$ cat src/rtl/spart_receive.sv
// SPART receiver: 16x-oversampled 8N1 deserializer with a one-byte receive buffer and RDA/FE/OVR flags.
// Latency: RDA rises one clk after the Enable tick that samples the middle of the stop bit (+2 clk with SPART_RX_SYNC_EN).
// Backpressure: none; a new byte always overwrites the buffer, and OVR records that an unread byte was lost.
//
// Ports:
//   clk, rst      - clock; synchronous active-low reset
//   Enable        - one-clk tick at 16x baud; all bit timing counts these ticks
//   RxD           - serial line (idle high, start 0, 8 data LSB first, stop 1)
//   IOCS, IORW    - chip select (0 holds the block in reset) and read strobe (1 = read)
//   IOADDR        - register select; 2'b00 is the receive buffer, whose read clears the flags
//   Rx_Data       - received byte, valid while RDA = 1
//   RDA, FE, OVR  - data available, sticky framing error, sticky overrun
// Build option: define SPART_RX_SYNC_EN to pass RxD through a two-flop synchronizer.

module spart_receive (
    input  logic       clk,
    input  logic       rst,
    input  logic       Enable,
    input  logic       RxD,
    input  logic       IOCS,
    input  logic       IORW,
    input  logic [1:0] IOADDR,
    output logic [7:0] Rx_Data,
    output logic       RDA,
    output logic       FE,
    output logic       OVR
);

    typedef enum logic [2:0] {
        IDLE,
        START,
        DATA,
        STOP,
        BREAK
    } state_t;

    state_t     state;
    logic [3:0] tick_cnt;
    logic [2:0] bit_cnt;
    logic [7:0] shift_reg;
    logic       rx;
    logic       buf_read;

`ifdef SPART_RX_SYNC_EN
    logic sync_a;
    logic sync_b;

    // Synchronizer flops reset to the idle line level so release never looks like a start bit.
    always_ff @(posedge clk) begin
        if (!rst) begin
            sync_a <= 1'b1;
            sync_b <= 1'b1;
        end else begin
            sync_a <= RxD;
            sync_b <= sync_a;
        end
    end

    assign rx = sync_b;
`else
    assign rx = RxD;
`endif

    assign buf_read = IOCS && IORW && (IOADDR == 2'b00);

    always_ff @(posedge clk) begin
        if (!rst || !IOCS) begin
            state     <= IDLE;
            tick_cnt  <= 4'd0;
            bit_cnt   <= 3'd0;
            shift_reg <= 8'h00;
            Rx_Data   <= 8'h00;
            RDA       <= 1'b0;
            FE        <= 1'b0;
            OVR       <= 1'b0;
        end else begin
            // The read clear comes first so a byte completing in the same
            // cycle wins for RDA/FE while OVR stays cleared.
            if (buf_read) begin
                RDA <= 1'b0;
                FE  <= 1'b0;
                OVR <= 1'b0;
            end

            if (Enable) begin
                case (state)
                    IDLE: begin
                        if (!rx) begin
                            state    <= START;
                            tick_cnt <= 4'd0;
                        end
                    end

                    // Eight ticks after the falling edge we are mid start bit;
                    // a high line here is a glitch, not a frame.
                    START: begin
                        if (tick_cnt == 4'd7) begin
                            tick_cnt <= 4'd0;
                            bit_cnt  <= 3'd0;
                            state    <= rx ? IDLE : DATA;
                        end else begin
                            tick_cnt <= tick_cnt + 4'd1;
                        end
                    end

                    DATA: begin
                        if (tick_cnt == 4'd15) begin
                            tick_cnt  <= 4'd0;
                            shift_reg <= {rx, shift_reg[7:1]};
                            bit_cnt   <= bit_cnt + 3'd1;
                            if (bit_cnt == 3'd7) begin
                                state <= STOP;
                            end
                        end else begin
                            tick_cnt <= tick_cnt + 4'd1;
                        end
                    end

                    STOP: begin
                        if (tick_cnt == 4'd15) begin
                            tick_cnt <= 4'd0;
                            if (rx) begin
                                Rx_Data <= shift_reg;
                                RDA     <= 1'b1;
                                if (RDA && !buf_read) begin
                                    OVR <= 1'b1;
                                end
                                state <= IDLE;
                            end else begin
                                FE    <= 1'b1;
                                state <= BREAK;
                            end
                        end else begin
                            tick_cnt <= tick_cnt + 4'd1;
                        end
                    end

                    // Wait out a held-low line so it is not mistaken for a new start bit.
                    BREAK: begin
                        if (rx) begin
                            state <= IDLE;
                        end
                    end

                    default: state <= IDLE;
                endcase
            end
        end
    end

endmodule

$ cat config.mk
export PLATFORM = asap7
export DESIGN_NAME = spart_receive
export DESIGN_NICKNAME = d
export VERILOG_FILES = /design/src/rtl/spart_receive.sv
export SDC_FILE = /design/constraint.sdc
export NUM_CORES = 1
export LEC_CHECK = 0
export ABC_AREA = 1
export BUFFER_PORTS_ARGS = -buffer_cell BUFx2_ASAP7_75t_R
export CAP_MARGIN = 20
export CORE_MARGIN = 2
export CORE_UTILIZATION = 59
export CORNER = TC
export CTS_CLUSTER_SIZE = 10
export DETAILED_ROUTE_END_ITERATION = 7
export PLACE_DENSITY = 0.81
export SYNTH_ARGS = -nofsm -noshare
export SYNTH_HDL_FRONTEND = slang
export SYNTH_SLANG_ARGS = --single-unit
$ cat constraint.sdc
# times in ps, capacitances in fF
create_clock -name clk -period 330 [get_ports clk]
set_input_delay 33 -clock clk [delete_from_list [all_inputs] [get_ports clk]]
set_output_delay 33 -clock clk [all_outputs]
set_load 1 [all_outputs]
$ cat asap7_excerpts/config.mk
# Some lines of asap7/config.mk
# A value set with ?= is a default, which the design's own settings replace.
export DONT_USE_CELLS          = *x1p*_ASAP7* *xp*_ASAP7*
export DONT_USE_CELLS          += SDF* ICG*
export IO_PLACER_H             ?= M4
export IO_PLACER_V             ?= M5
export MIN_ROUTING_LAYER       ?= M2
export MIN_CLK_ROUTING_LAYER   ?= M4
export MAX_ROUTING_LAYER       ?= M7
$ cat asap7_excerpts/tech.lef
# Some lines of asap7/lef/asap7_tech_1x_201209.lef
LAYER M1
  TYPE ROUTING ;
  DIRECTION VERTICAL ;
  PITCH 0.036 ;
  WIDTH 0.018 ;
END M1
LAYER M2
  TYPE ROUTING ;
  DIRECTION HORIZONTAL ;
  WIDTH 0.018 ;
  PITCH 0.045 0.036 ;
END M2
LAYER M3
  TYPE ROUTING ;
  DIRECTION VERTICAL ;
  PITCH 0.036 ;
  WIDTH 0.018 ;
END M3
LAYER M4
  TYPE ROUTING ;
  DIRECTION HORIZONTAL ;
  PITCH 0.048 ;
  WIDTH 0.024 ;
END M4
LAYER M5
  TYPE ROUTING ;
  DIRECTION VERTICAL ;
  PITCH 0.048 ;
  WIDTH 0.024 ;
END M5
LAYER M6
  TYPE ROUTING ;
  DIRECTION HORIZONTAL ;
  PITCH 0.064 ;
  WIDTH 0.032 ;
END M6
LAYER M7
  TYPE ROUTING ;
  DIRECTION VERTICAL ;
  PITCH 0.064 ;
  WIDTH 0.032 ;
  TYPE ROUTING ;
  DIRECTION VERTICAL ;
END M7
# Some lines of asap7/lef/asap7sc7p5t_28_R_1x_220121a.lef
SITE asap7sc7p5t
  CLASS CORE ;
  SIZE 0.054 BY 0.270 ;
END asap7sc7p5t
$ cat asap7_excerpts/setRC.tcl
# Some lines of asap7/setRC.tcl
# Resistance in kohm and capacitance in fF, per um of wire. Final timing uses extracted values instead.
set_layer_rc -layer M2 -resistance 4.62311E-02 -capacitance 1.84542E-01
set_layer_rc -layer M3 -resistance 3.63251E-02 -capacitance 1.53955E-01
set_layer_rc -layer M4 -resistance 2.03083E-02 -capacitance 1.89434E-01
set_layer_rc -layer M5 -resistance 1.93005E-02 -capacitance 1.71593E-01
set_layer_rc -layer M6 -resistance 1.18619E-02 -capacitance 1.76146E-01
set_layer_rc -layer M7 -resistance 1.25311E-02 -capacitance 1.47030E-01
set_wire_rc -signal -resistance 3.23151E-02 -capacitance 1.73323E-01
set_wire_rc -clock -resistance 5.13971E-02 -capacitance 1.44549E-01
$ cat asap7_excerpts/cells.lib
/* An excerpt, not the whole library; the values are those that the flow read. It holds, for a
   selection of cell families, the type with the most instances after synthesis (run 1). It also
   covers part of the worst setup path after layout (run 1). Delay tables are given for some arcs of
   that path, cut to the rows and columns near its slews and loads. Of an arc's conditions, only
   those that set its delay on the path are kept. All files have the units and conditions of the
   first. Everything else is left out. */
/* asap7/lib/NLDM/asap7sc7p5t_AO_RVT_TT_nldm_211120.lib.gz */
library (asap7sc7p5t_AO_RVT_TT_nldm_211120) {
  delay_model : table_lookup;
  capacitive_load_unit (1,ff);
  leakage_power_unit : "1pW";
  time_unit : "1ps";
  voltage_unit : "1V";
  nom_temperature : 25;
  nom_voltage : 0.7;
  operating_conditions (PVT_0P7V_25C) {
    process : 1;
    temperature : 25;
    voltage : 0.7;
  }
  lu_table_template (delay_template_7x7_x1) {
    variable_1 : input_net_transition;
    variable_2 : total_output_net_capacitance;
  }
  cell (AOI21x1_ASAP7_75t_R) {
    area : 0.11664;
    leakage_power () {
      value : 126.959;
    }
    pin (Y) {
      direction : output;
      function : "(!A1 * !B) + (!A2 * !B)";
      timing () {
        related_pin : "B";
        timing_sense : negative_unate;
        timing_type : combinational;
        when : "(A1 * !A2)";
        cell_rise (delay_template_7x7_x1) {
          index_1 ("20, 40, 80");
          index_2 ("0.36, 0.72, 1.44");
          values ( \
            "13.0771, 14.8806, 17.9231", \
            "16.8376, 19.17, 23.2923", \
            "21.7051, 24.8988, 30.3837" \
          );
        }
      }
    }
    pin (A1) {
      direction : input;
      capacitance : 1.11252;
      rise_capacitance : 1.09883;
      fall_capacitance : 1.11252;
    }
    pin (A2) {
      direction : input;
      capacitance : 0.963289;
      rise_capacitance : 0.963289;
      fall_capacitance : 0.962465;
    }
    pin (B) {
      direction : input;
      capacitance : 1.13437;
      rise_capacitance : 1.13437;
      fall_capacitance : 1.1324;
    }
  }
}
/* asap7/lib/NLDM/asap7sc7p5t_INVBUF_RVT_TT_nldm_220122.lib.gz */
library (asap7sc7p5t_INVBUF_RVT_TT_nldm_211120) {
  cell (INVx1_ASAP7_75t_R) {
    area : 0.04374;
    leakage_power () {
      value : 51.1588;
    }
    pin (Y) {
      direction : output;
      function : "!A";
    }
    pin (A) {
      direction : input;
      capacitance : 0.619928;
      rise_capacitance : 0.619928;
      fall_capacitance : 0.619647;
    }
  }
}
/* asap7/lib/NLDM/asap7sc7p5t_SEQ_RVT_TT_nldm_220123.lib */
library (asap7sc7p5t_SEQ_RVT_TT_nldm_220123) {
  lu_table_template (delay_template_7x7) {
    variable_1 : input_net_transition;
    variable_2 : total_output_net_capacitance;
  }
  cell (DFFHQNx1_ASAP7_75t_R) {
    area : 0.2916;
    leakage_power () {
      value : 229.737;
    }
    pin (QN) {
      direction : output;
      function : "IQN";
      timing () {
        related_pin : "CLK";
        timing_sense : non_unate;
        timing_type : rising_edge;
        cell_rise (delay_template_7x7) {
          index_1 ("10, 20, 40");
          index_2 ("1.44, 2.88, 5.76, 11.52");
          values ( \
            "53.4897, 61.4278, 74.7336, 98.3684", \
            "56.7494, 64.6866, 77.9935, 101.628", \
            "62.1524, 70.0953, 83.3979, 107.046" \
          );
        }
      }
    }
    pin (CLK) {
      direction : input;
      capacitance : 0.474736;
      rise_capacitance : 0.474467;
      fall_capacitance : 0.474736;
    }
    pin (D) {
      direction : input;
      capacitance : 0.558822;
      rise_capacitance : 0.558822;
      fall_capacitance : 0.555706;
    }
    ff (IQN,IQNN) {
      clocked_on : "CLK";
      next_state : "!D";
    }
  }
}
/* asap7/lib/NLDM/asap7sc7p5t_SIMPLE_RVT_TT_nldm_211120.lib.gz */
library (asap7sc7p5t_SIMPLE_RVT_TT_nldm_211120) {
  lu_table_template (delay_template_7x7_x1) {
    variable_1 : input_net_transition;
    variable_2 : total_output_net_capacitance;
  }
  cell (NAND2x2_ASAP7_75t_R) {
    area : 0.1458;
    pin (Y) {
      direction : output;
      function : "(!A) + (!B)";
      timing () {
        related_pin : "A";
        timing_sense : negative_unate;
        timing_type : combinational;
        cell_rise (delay_template_7x7_x1) {
          index_1 ("20, 40");
          index_2 ("2.88, 5.76, 11.52, 23.04");
          values ( \
            "18.69, 24.5359, 36.0475, 58.9927", \
            "25.2834, 32.0861, 43.7188, 66.3631" \
          );
        }
      }
    }
    pin (A) {
      direction : input;
      capacitance : 1.92205;
      rise_capacitance : 1.92205;
      fall_capacitance : 1.84754;
    }
    pin (B) {
      direction : input;
      capacitance : 2.03952;
      rise_capacitance : 2.03814;
      fall_capacitance : 2.03952;
    }
  }
  cell (NOR2x2_ASAP7_75t_R) {
    area : 0.1458;
    pin (Y) {
      direction : output;
      function : "(!A * !B)";
      timing () {
        related_pin : "A";
        timing_sense : negative_unate;
        timing_type : combinational;
        cell_fall (delay_template_7x7_x1) {
          index_1 ("40, 80, 160");
          index_2 ("5.76, 11.52, 23.04");
          values ( \
            "27.9938, 37.7915, 56.8479", \
            "37.7358, 50.7992, 71.1425", \
            "51.1371, 69.0059, 96.1744" \
          );
        }
      }
    }
    pin (A) {
      direction : input;
      capacitance : 1.93079;
      rise_capacitance : 1.86264;
      fall_capacitance : 1.93079;
    }
    pin (B) {
      direction : input;
      capacitance : 2.05083;
      rise_capacitance : 2.05083;
      fall_capacitance : 2.04352;
    }
  }
}
### Cells and area after synthesis (run 1), for the excerpt's cell types

Cells by type
* INVx1: number 33, area 1.443 um^2
* DFFHQNx1: number 29, area 8.456 um^2
* AOI21x1: number 29, area 3.383 um^2
* NAND2x2: number 3, area 0.437 um^2
* NOR2x2: number 3, area 0.437 um^2
* other types (19): number 100, area 10.979 um^2
* total: number 197, area 25.136 um^2

### Worst setup path after layout (run 1), arc by arc

Loads are pin plus wire capacitance. Wire resistance can move a delay away from a plain table lookup.

* path type: register to register
* launch clock arrival: 51.8 ps

Arcs
* DFFHQNx1: pins CLK to QN, transitions rise to rise, wire delay to the input 0.0 ps, input transition 32.2 ps, fanout 4, load 5.24 fF, cell delay 78.7 ps
* NOR2x2: pins A to Y, transitions rise to fall, wire delay to the input 0.3 ps, input transition 58.3 ps, fanout 5, load 6.20 fF, cell delay 33.1 ps
* NAND2x2: pins A to Y, transitions fall to rise, wire delay to the input 0.7 ps, input transition 36.8 ps, fanout 3, load 4.39 fF, cell delay 27.5 ps
* NOR2x2: pins B to Y, transitions rise to fall, wire delay to the input 0.5 ps, input transition 31.4 ps, fanout 3, load 5.07 fF, cell delay 21.9 ps
* NAND2x2: pins A to Y, transitions fall to rise, wire delay to the input 0.8 ps, input transition 26.0 ps, fanout 18, load 19.91 fF, cell delay 53.5 ps
* OAI21x1: pins A2 to Y, transitions rise to fall, wire delay to the input 3.5 ps, input transition 100.6 ps, fanout 1, load 1.23 fF, cell delay 22.1 ps
* AOI21x1: pins B to Y, transitions fall to rise, wire delay to the input 0.1 ps, input transition 25.3 ps, fanout 1, load 0.64 fF, cell delay 15.6 ps

* arrival: 310.0 ps
* required time: 366.2 ps
* slack: 56.2 ps

==> impl_metrics.json, run 1 <==
{
  "rsz0062_at_grt": "no",
  "syn2layout_area_growth_pct": 11.5,
  "firstDrtPassIters": 2,
  "place_ws_ps": 60.9,
  "m2_length_um": 159,
  "worst_slew_pin_slew_ps": 153,
  "grt_overflow_total": 0,
  "highest_layer": "M5",
  "ctsResizeCount": 0,
  "synth-seq-cells": 29,
  "fp.dieH_um": 10.5,
  "power.density_mw_per_mm2": 8230,
  "drive_gt1_share_pct": 24.4,
  "syn_nets": 205,
  "wirelength_um": 400,
  "synth_most_common_cell": "INVx1",
  "clock_skew_ps": 5.37,
  "p_int_mw": 0.179,
  "path_cells": "NOR2x2 > NAND2x2 > NOR2x2 > NAND2x2 > OAI21x1 > AOI21x1",
  "rows": 23,
  "fin_area_um2": 28.0,
  "critPathArrivalTime_ps": 310,
  "dp_cells": 255,
  "io_buffers": 18,
  "cp-start-kind": "register",
  "synth-seq-area-share_pct": 33.6,
  "switching_share_pct": 22.3,
  "ys_types": 24,
  "p_seq_share_pct": 45.0,
  "cts_root_buffer": "BUFx2",
  "ir_drop_mv": 3.36,
  "hold_buffers": 0,
  "drtIter0Drc": 11,
  "synth_flop_cell": "DFFHQNx1",
  "max_stage_delay_ps": 79,
  "fin_cells": 263,
  "die_area_um2": 111,
  "clkPwrFrac_pct": 47.7,
  "min_period_ps": 274,
  "coreArea_um2": 39.9,
  "cts_tree": "done",
  "clk_pin_slew_worst_paths_ps": 32,
  "fin_hold_ws_ps": 8.62,
  "dr_total_vias": 1598,
  "endpoint_kind": "register",
  "min_path_type": "in -> reg",
  "hpwl_um": 324,
  "p_sw_mw": 0.0515,
  "netlist_top_cells_area": "DFFHQNx1 34%, AOI21x1 13%, OAI21x1 8.8%",
  "finalNetCount": 224,
  "ios": 19,
  "synth_area_leader_cell": "DFFHQNx1",
  "yosys-top-cells-count": "33 x INVx1, 29 x AOI21x1, 29 x DFFHQNx1, 19 x OAI21x1, 18 x NAND2x1",
  "period_share_pct": 83.0,
  "synth_area_per_cell_um2": 0.128,
  "vias_per_cell": 6.08,
  "p_leak_nw": 23.7,
  "grt_pass1_vias": 1515,
  "final_core_util_pct": 70.2,
  "h-tree-depth": 2,
  "wl_m3_um": 193,
  "yosysTopAreaCellShare_pct": 33.6,
  "pwr-share-comb_pct": 7.3,
  "ys_warn_count": 1,
  "postPlaceCellArea_um2": 26.8,
  "crit_required_ps": 366,
  "outcome": "finished, final reports clean",
  "hold_viol": 0,
  "cap_viol_max_count": 0,
  "criticalPathCategory": "reg -> reg",
  "setup_violations": 0,
  "grt_pass1_wl_um": 684,
  "grtUsageTotal_pct": 4.72,
  "clock_sinks": 29,
  "crit_path_top_delay_cell": "DFFHQNx1",
  "p_total_mw": 0.231,
  "place.gp.congestion": 0.535,
  "n_antenna_cell": 0,
  "syn_area_um2": 25.1,
  "postCtsSetupRepairBufs": 0,
  "grt_max_degree": 19,
  "insertion_delay_ps": 52,
  "synthArstFlopShare_pct": 0,
  "fmax_mhz": 3650,
  "cts_buffer_depth": 2,
  "cts_buffers": 5,
  "syn_inst": 197,
  "fin_setup_tns_ps": 0,
  "drc": 0,
  "routedWlPerCell_um": 1.52,
  "drv_slew": 0,
  "setup_slack_ps": 56.2,
  "route.m4.wl_um": 38,
  "start_util_pct": 63.0,
  "slew_headroom_pct": 52.2,
  "final_antenna_net_count": 0,
  "dieWidth_um": 10.5,
  "cp_max_fo": 18
}
worst max-delay path: cells and delay by family, from the launching register on:
kind,cells,cell delay [ps]
AOI/OAI and AO/OA,2,38
DFF,1,79
and+or+nand+nor,4,136
placed cells by master (no fill, tap or decap), drive strengths merged, types with 3 or more instances in the layout:
master	n
NAND3	9
OA21	12
OAI21	19
AND2	3
AND3	3
NAND2	21
NOR3	4
AO21	4
AOI21	29
DFFHQN	29
BUF	27
INV	37
NOR2	18
kinds of logic after synthesis:
family	synth area share [%]
AOI/OAI and AO/OA	29.2
and+or+nand+nor	25.3
buffers and inverters	11.1
DFF	33.6
xor gates and xnor gates	0.638
per-layer routing:
metal  up-vias  GRT usage [%]
M5           0           1.31
M3          72           9.27
M4          12           2.73
M1         666              -
M7           -              0
M6           0              0
M2         848           9.65
layout make-up:
type	instances	area, um2
Clock buffer	8	1.21
Fill cell	212	11.9
Inverter	37	1.74
Multi-Input combinational cell	124	13.9
Sequential cell	29	8.46
Tap cell	46	1.34
Timing Repair Buffer	19	1.40
final timing paths:
| check | cells past startpoint | endpoint | slack, ps | start |
|---|---|---|---|---|
| worst max-delay path | 6 | Rx_Data[0] | 56 | tick_cnt[0] |
| worst min-delay path | 2 | shift_reg[7] | 9 | RxD |
| worst min register to register | 1 | Rx_Data[0] | 52 | Rx_Data[0] |
| worst max register to register | 6 | Rx_Data[0] | 56 | tick_cnt[0] |
power groups by stage:
| stage | clock, mW | combinational [mW] | sequential (mW) |
|---|---|---|---|
| finish | 0.110 | 0.0169 | 0.104 |
| global route | 0.114 | 0.0178 | 0.104 |
| CTS | 0.110 | 0.0170 | 0.104 |
| detailed placement | 0 | 0.0169 | 0.108 |
| global placement | 0 | 0.0166 | 0.108 |
| floorplan | 0 | 0.0151 | 0.108 |
No activity file was read; power rests on OpenSTA's default activity.
==> run 2: changes to the inputs <==
==> config.mk (replaced) <==
export PLATFORM = asap7
export DESIGN_NAME = spart_receive
export DESIGN_NICKNAME = d
export VERILOG_FILES = /design/src/rtl/spart_receive.sv
export SDC_FILE = /design/constraint.sdc
export NUM_CORES = 1
export LEC_CHECK = 0
export ABC_AREA = 0
export BUFFER_PORTS_ARGS = -buffer_cell BUFx2_ASAP7_75t_R
export CAP_MARGIN = 20
export CORE_MARGIN = 2
export CORE_UTILIZATION = 57
export CORNER = TC
export CTS_CLUSTER_SIZE = 10
export DETAILED_ROUTE_END_ITERATION = 7
export PLACE_DENSITY = 0.8
export SYNTH_ARGS = -nofsm -noshare
export SYNTH_HDL_FRONTEND = slang
export SYNTH_SLANG_ARGS = --single-unit
==> constraint.sdc (replaced) <==
# times in ps, capacitances in fF
create_clock -name clk -period 280 [get_ports clk]
set_input_delay 28 -clock clk [delete_from_list [all_inputs] [get_ports clk]]
set_output_delay 28 -clock clk [all_outputs]
set_load 1 [all_outputs]
==> impl_metrics.json, run 2 <==
{
  "outcome": "finished, final reports clean",
  "die_area_um2": 101,
  "period_share_pct": 97.2,
  "p_seq_share_pct": 54.3,
  "grtUsageTotal_pct": 4.49,
  "grt_overflow_total": 0,
  "syn_inst": 170,
  "ctsResizeCount": 0,
  "dieWidth_um": 10.1,
  "firstDrtPassIters": 3,
  "io_buffers": 18,
  "synthArstFlopShare_pct": 0,
  "vias_per_cell": 6.17,
  "p_int_mw": 0.175,
  "cts_tree": "done",
  "synth_most_common_cell": "INVx1",
  "postPlaceCellArea_um2": 23.2,
  "final_cell_mix": "31 x INVx1, 29 x DFFHQNx1, 23 x BUFx2",
  "grt_pass1_vias": 1339,
  "yosys-top-cells-count": "31 x INVx1, 29 x DFFHQNx1, 20 x NAND2x1, 20 x OA211x2, 9 x OA21x2",
  "hpwl_um": 267,
  "syn_area_um2": 21.0,
  "min_path_type": "in -> reg",
  "synth-seq-area-share_pct": 40.3,
  "place_ws_ps": 11.1,
  "worst_slew_pin_slew_ps": 87.8,
  "postCtsSetupRepairBufs": 0,
  "grt_max_degree": 31,
  "routedWlPerCell_um": 1.47,
  "p_sw_mw": 0.0514,
  "drive_gt1_share_pct": 38.1,
  "cts_root_buffer": "BUFx2",
  "p_leak_nw": 23.6,
  "fp.dieH_um": 10.1,
  "clock_sinks": 29,
  "final_common_cell": "INVx1",
  "start_util_pct": 61.7,
  "setup_slack_ps": 7.75,
  "syn_nets": 178,
  "rows": 21,
  "place.gp.congestion": 0.492,
  "fmax_mhz": 3670,
  "synth_area_per_cell_um2": 0.123,
  "n_antenna_cell": 0,
  "yosysTopAreaCellShare_pct": 40.3,
  "power.density_mw_per_mm2": 9430,
  "synth-seq-cells": 29,
  "clock_skew_ps": 4.82,
  "cap_viol_max_count": 0,
  "insertion_delay_ps": 51,
  "drv_slew": 0,
  "ys_warn_count": 1,
  "coreArea_um2": 34.0,
  "cp_max_fo": 6,
  "clkPwrFrac_pct": 38.9,
  "cts_buffer_depth": 2,
  "cp-start-kind": "register",
  "fin_setup_tns_ps": 0,
  "hold_buffers": 0,
  "final_antenna_net_count": 0,
  "finalNetCount": 201,
  "clk_pin_slew_worst_paths_ps": 29,
  "synth_area_leader_cell": "DFFHQNx1",
  "drc": 0,
  "ys_types": 26,
  "rsz0062_at_grt": "no",
  "switching_share_pct": 22.7,
  "drtIter0Drc": 25,
  "fin_hold_ws_ps": 13.7,
  "critPathArrivalTime_ps": 319,
  "dr_total_vias": 1457,
  "ios": 19,
  "grt_pass1_wl_um": 592,
  "criticalPathCategory": "reg -> reg",
  "pwr-share-comb_pct": 6.8,
  "min_period_ps": 272,
  "fin_area_um2": 24.0,
  "hold_viol": 0,
  "h-tree-depth": 2,
  "wirelength_um": 348,
  "synth_flop_cell": "DFFHQNx1",
  "endpoint_kind": "register",
  "cts_buffers": 5,
  "netlist_top_cells_area": "DFFHQNx1 40%, OA211x2 11%, NAND2x1 8.3%",
  "crit_required_ps": 327,
  "ir_drop_mv": 2.58,
  "setup_violations": 0,
  "syn2layout_area_growth_pct": 14.5,
  "slew_headroom_pct": 72.6
}
## run 2: cell count changes after synthesis, sizes merged, moves of 5 or more
cell / previous run / this run
AOI21: 29 / 0
OA211: 0 / 20
OAI21: 19 / 3
NOR2: 18 / 8
NAND3: 9 / 0
AND3: 3 / 9
INV: 37 / 32
## run 2: area by class of cell
cell class / count / area [um2]
well taps: 42 / 1.22
repair buffers: 27 / 2.22
flip-flops and latches: 29 / 8.46
inverters: 32 / 1.41
clock buffers: 8 / 0.802
fillers: 176 / 9.96
multi-input cells: 98 / 9.91
## run 2: through the flow
stage,utilization [%],std cells,total power [mW]
after floorplan,-,170,0.141
after global placement,68.3,228,0.143
after detailed placement,68.3,228,0.144
after CTS,70.7,236,0.227
after global routing,70.7,236,0.232
final,70.7,236,0.227
## run 2: cells by family (layout without fill, tap and decap cells)
logic type      count (synthesis)  after routing  share of synthesized area, %
simple gates                   60             60                          26.5
buf+inv                        43             67                          12.4
compound gates                 37             37                          19.9
flops                          29             29                          40.3
xor+xnor                        1              1                         0.764
## run 2: power groups by stage
| stage | Combinational [mW] | Sequential, mW | Clock (mW) |
|---|---|---|---|
| 6_report | 0.0154 | 0.123 | 0.0882 |
| 5_1_grt | 0.0161 | 0.123 | 0.0934 |
| 4_1_cts | 0.0152 | 0.123 | 0.0886 |
| 3_5_place_dp | 0.0152 | 0.128 | 0 |
| 3_3_place_gp | 0.0149 | 0.128 | 0 |
| 2_1_floorplan | 0.0126 | 0.128 | 0 |
## run 2: path summary, 6_finish.rpt
path	cells past startpoint	end	start	slack, ps
setup reg to reg	6	state[1]	tick_cnt[0]	8
hold reg to reg	2	OVR	OVR	67
setup / recovery	6	state[1]	tick_cnt[0]	8
hold / removal	2	shift_reg[7]	RxD	14
## run 2: per-layer routing
layer  wire length (um)  track usage, %
M7                    0               0
M6                    0               0
M5                   18            1.99
M4                   29            2.17
M3                  168            8.77
M2                  132            9.02
## run 2: critical path, stage by stage, from the launching register on
cell and delay [ps]:
DFFHQNx1 58, BUFx3 30, OR4x1 38, AND3x1 18, OR5x1 56, OR3x1 34, OA211x2 36
==> run 3: changes to the inputs <==
--- a/config.mk
+++ b/config.mk
@@ -8,6 +8,7 @@
 export ABC_AREA = 0
 export BUFFER_PORTS_ARGS = -buffer_cell BUFx2_ASAP7_75t_R
 export CAP_MARGIN = 20
+export CORE_ASPECT_RATIO = 0.9
 export CORE_MARGIN = 2
 export CORE_UTILIZATION = 57
 export CORNER = TC
==> impl_metrics.json, run 3 (synthesized netlist as in run 2, its figures left out) <==
{
  "cts_tree": "done",
  "grt_max_degree": 31,
  "finalNetCount": 201,
  "outcome": "finished, final reports clean",
  "multi_input_area_um2": 9.91,
  "seq_area_um2": 8.47,
  "clkPwrFrac_pct": 34.0,
  "slew_headroom_pct": 72.6,
  "n_antenna_cell": 0,
  "p_total_mw": 0.210,
  "r2r-start": "tick_cnt[1]",
  "clk_pin_slew_worst_paths_ps": 28,
  "num-fill-cells": 187,
  "cap_viol_max_count": 0,
  "fmax_mhz": 3720,
  "min_to": "shift_reg[7]",
  "firstDrtPassIters": 2,
  "hpwl_um": 263,
  "drtIter0Drc": 26,
  "syn2layout_area_growth_pct": 13.2,
  "rsz0062_at_grt": "no",
  "critPathArrivalTime_ps": 313,
  "cp-start-kind": "register",
  "p_seq_share_pct": 58.8,
  "power.density_mw_per_mm2": 8830,
  "rows": 20,
  "hold_start": "RxD",
  "ios": 19,
  "min_path_type": "in -> reg",
  "setup_slack_ps": 11.1,
  "vias_per_cell": 6.24,
  "fin_setup_tns_ps": 0,
  "final_antenna_net_count": 0,
  "criticalPathCategory": "reg -> reg",
  "grt_overflow_total": 0,
  "grt_pass1_vias": 1344,
  "endpoint_kind": "register",
  "fp.dieH_um": 9.76,
  "io_buffers": 18,
  "routedWlPerCell_um": 1.49,
  "setup_violations": 0,
  "switching_share_pct": 24.2,
  "min_period_ps": 269,
  "place.gp.congestion": 0.515,
  "cts_buffer_depth": 2,
  "r2r.worst_path.cells": 6,
  "period_share_pct": 96.0,
  "dr_total_vias": 1460,
  "place_ws_ps": 9.07,
  "drc": 0,
  "coreArea_um2": 34.1,
  "clock_skew_ps": 4.14,
  "p_leak_nw": 23.1,
  "whs_path_depth": 2,
  "h-tree-depth": 2,
  "worst_slew_pin_slew_ps": 87.7,
  "die_area_um2": 101,
  "final_cell_mix": "31 x INVx1, 28 x DFFHQNx1, 24 x BUFx2",
  "dieWidth_um": 10.4,
  "clock_sinks": 29,
  "cts_root_buffer": "BUFx2",
  "ir_drop_mv": 2.32,
  "r2r_slack_ps": 11,
  "grtUsageTotal_pct": 4.45,
  "drv_slew": 0,
  "wirelength_um": 349,
  "hold_buffers": 0,
  "pwr-share-comb_pct": 7.2,
  "cp_max_fo": 5,
  "grt_pass1_wl_um": 604,
  "drive_gt1_share_pct": 38.7,
  "start_util_pct": 61.5,
  "p_sw_mw": 0.0507,
  "p_int_mw": 0.159,
  "insertion_delay_ps": 49,
  "cts_buffers": 5,
  "rr_endpoint": "state[1]",
  "final_common_cell": "INVx1",
  "hold_viol": 0,
  "crit_required_ps": 324
}
run 3: cell count changes in the layout (fill, tap and decap cells not counted), sizes merged:
cell	previous run	this run
BUF	35	34
INV	32	33
run 3: worst max-delay path, cell delays in order, from the launching register on:
cell	delay, ps
DFFHQNx1	57
BUFx3	28
OR4x1	39
AND3x1	18
OR5x1	54
OR3x1	33
OA211x2	35
run 3: timing repair:
action                     in CTS  in global routing
setup buffers                   0                  1
setup endpoints to repair       0                  1
resized for setup               0                  1
run 3: worst max-delay path by stage:
stage / cells after the start / from / end
3_3_place_gp: 5 / state[1] / state[1]
2_1_floorplan: 6 / tick_cnt[1] / OVR
5_1_grt: 6 / tick_cnt[1] / state[1]
4_1_cts: 6 / tick_cnt[1] / state[1]
6_report: 6 / tick_cnt[1] / state[1]
3_5_place_dp: 5 / state[1] / state[1]
run 3: per-stage QoR:
stage	utilization, %	hold WS, ps	cells	area [um2]
floorplan	-	47.4	170	21.0
global placement	67.5	67.5	225	23.0
detailed placement	67.5	67.8	225	23.0
CTS	69.3	14.5	233	23.6
global route	69.6	12.7	234	23.8
finish	69.6	16.3	234	23.8
run 3: routing by layer:
layer / wire length, um / up-vias / GRT usage [%]
M4: 23 / 13 / 1.85
M6: 0 / 0 / 0
M1: - / 612 / -
M3: 163 / 71 / 8.32
M2: 154 / 764 / 10.1
M5: 8 / 0 / 1.36
M7: 0 / - / 0
run 3: final cells by class:
class	count	share of cell area, %
clock buffers	7	2.33
clock inverters	1	0.307
inverters	32	5.95
multi-input cells	98	41.7
flip-flops and latches	29	35.7
well taps	40	4.91
repair buffers	27	9.09
run 3: power by group through the flow:
stage,registers [mW],logic [mW],clock network [mW]
after floorplan,0.128,0.0126,0
after global placement,0.129,0.0143,0
after detailed placement,0.129,0.0144,0
after CTS,0.123,0.0145,0.0721
after global routing,0.123,0.0159,0.0763
final,0.123,0.0151,0.0712
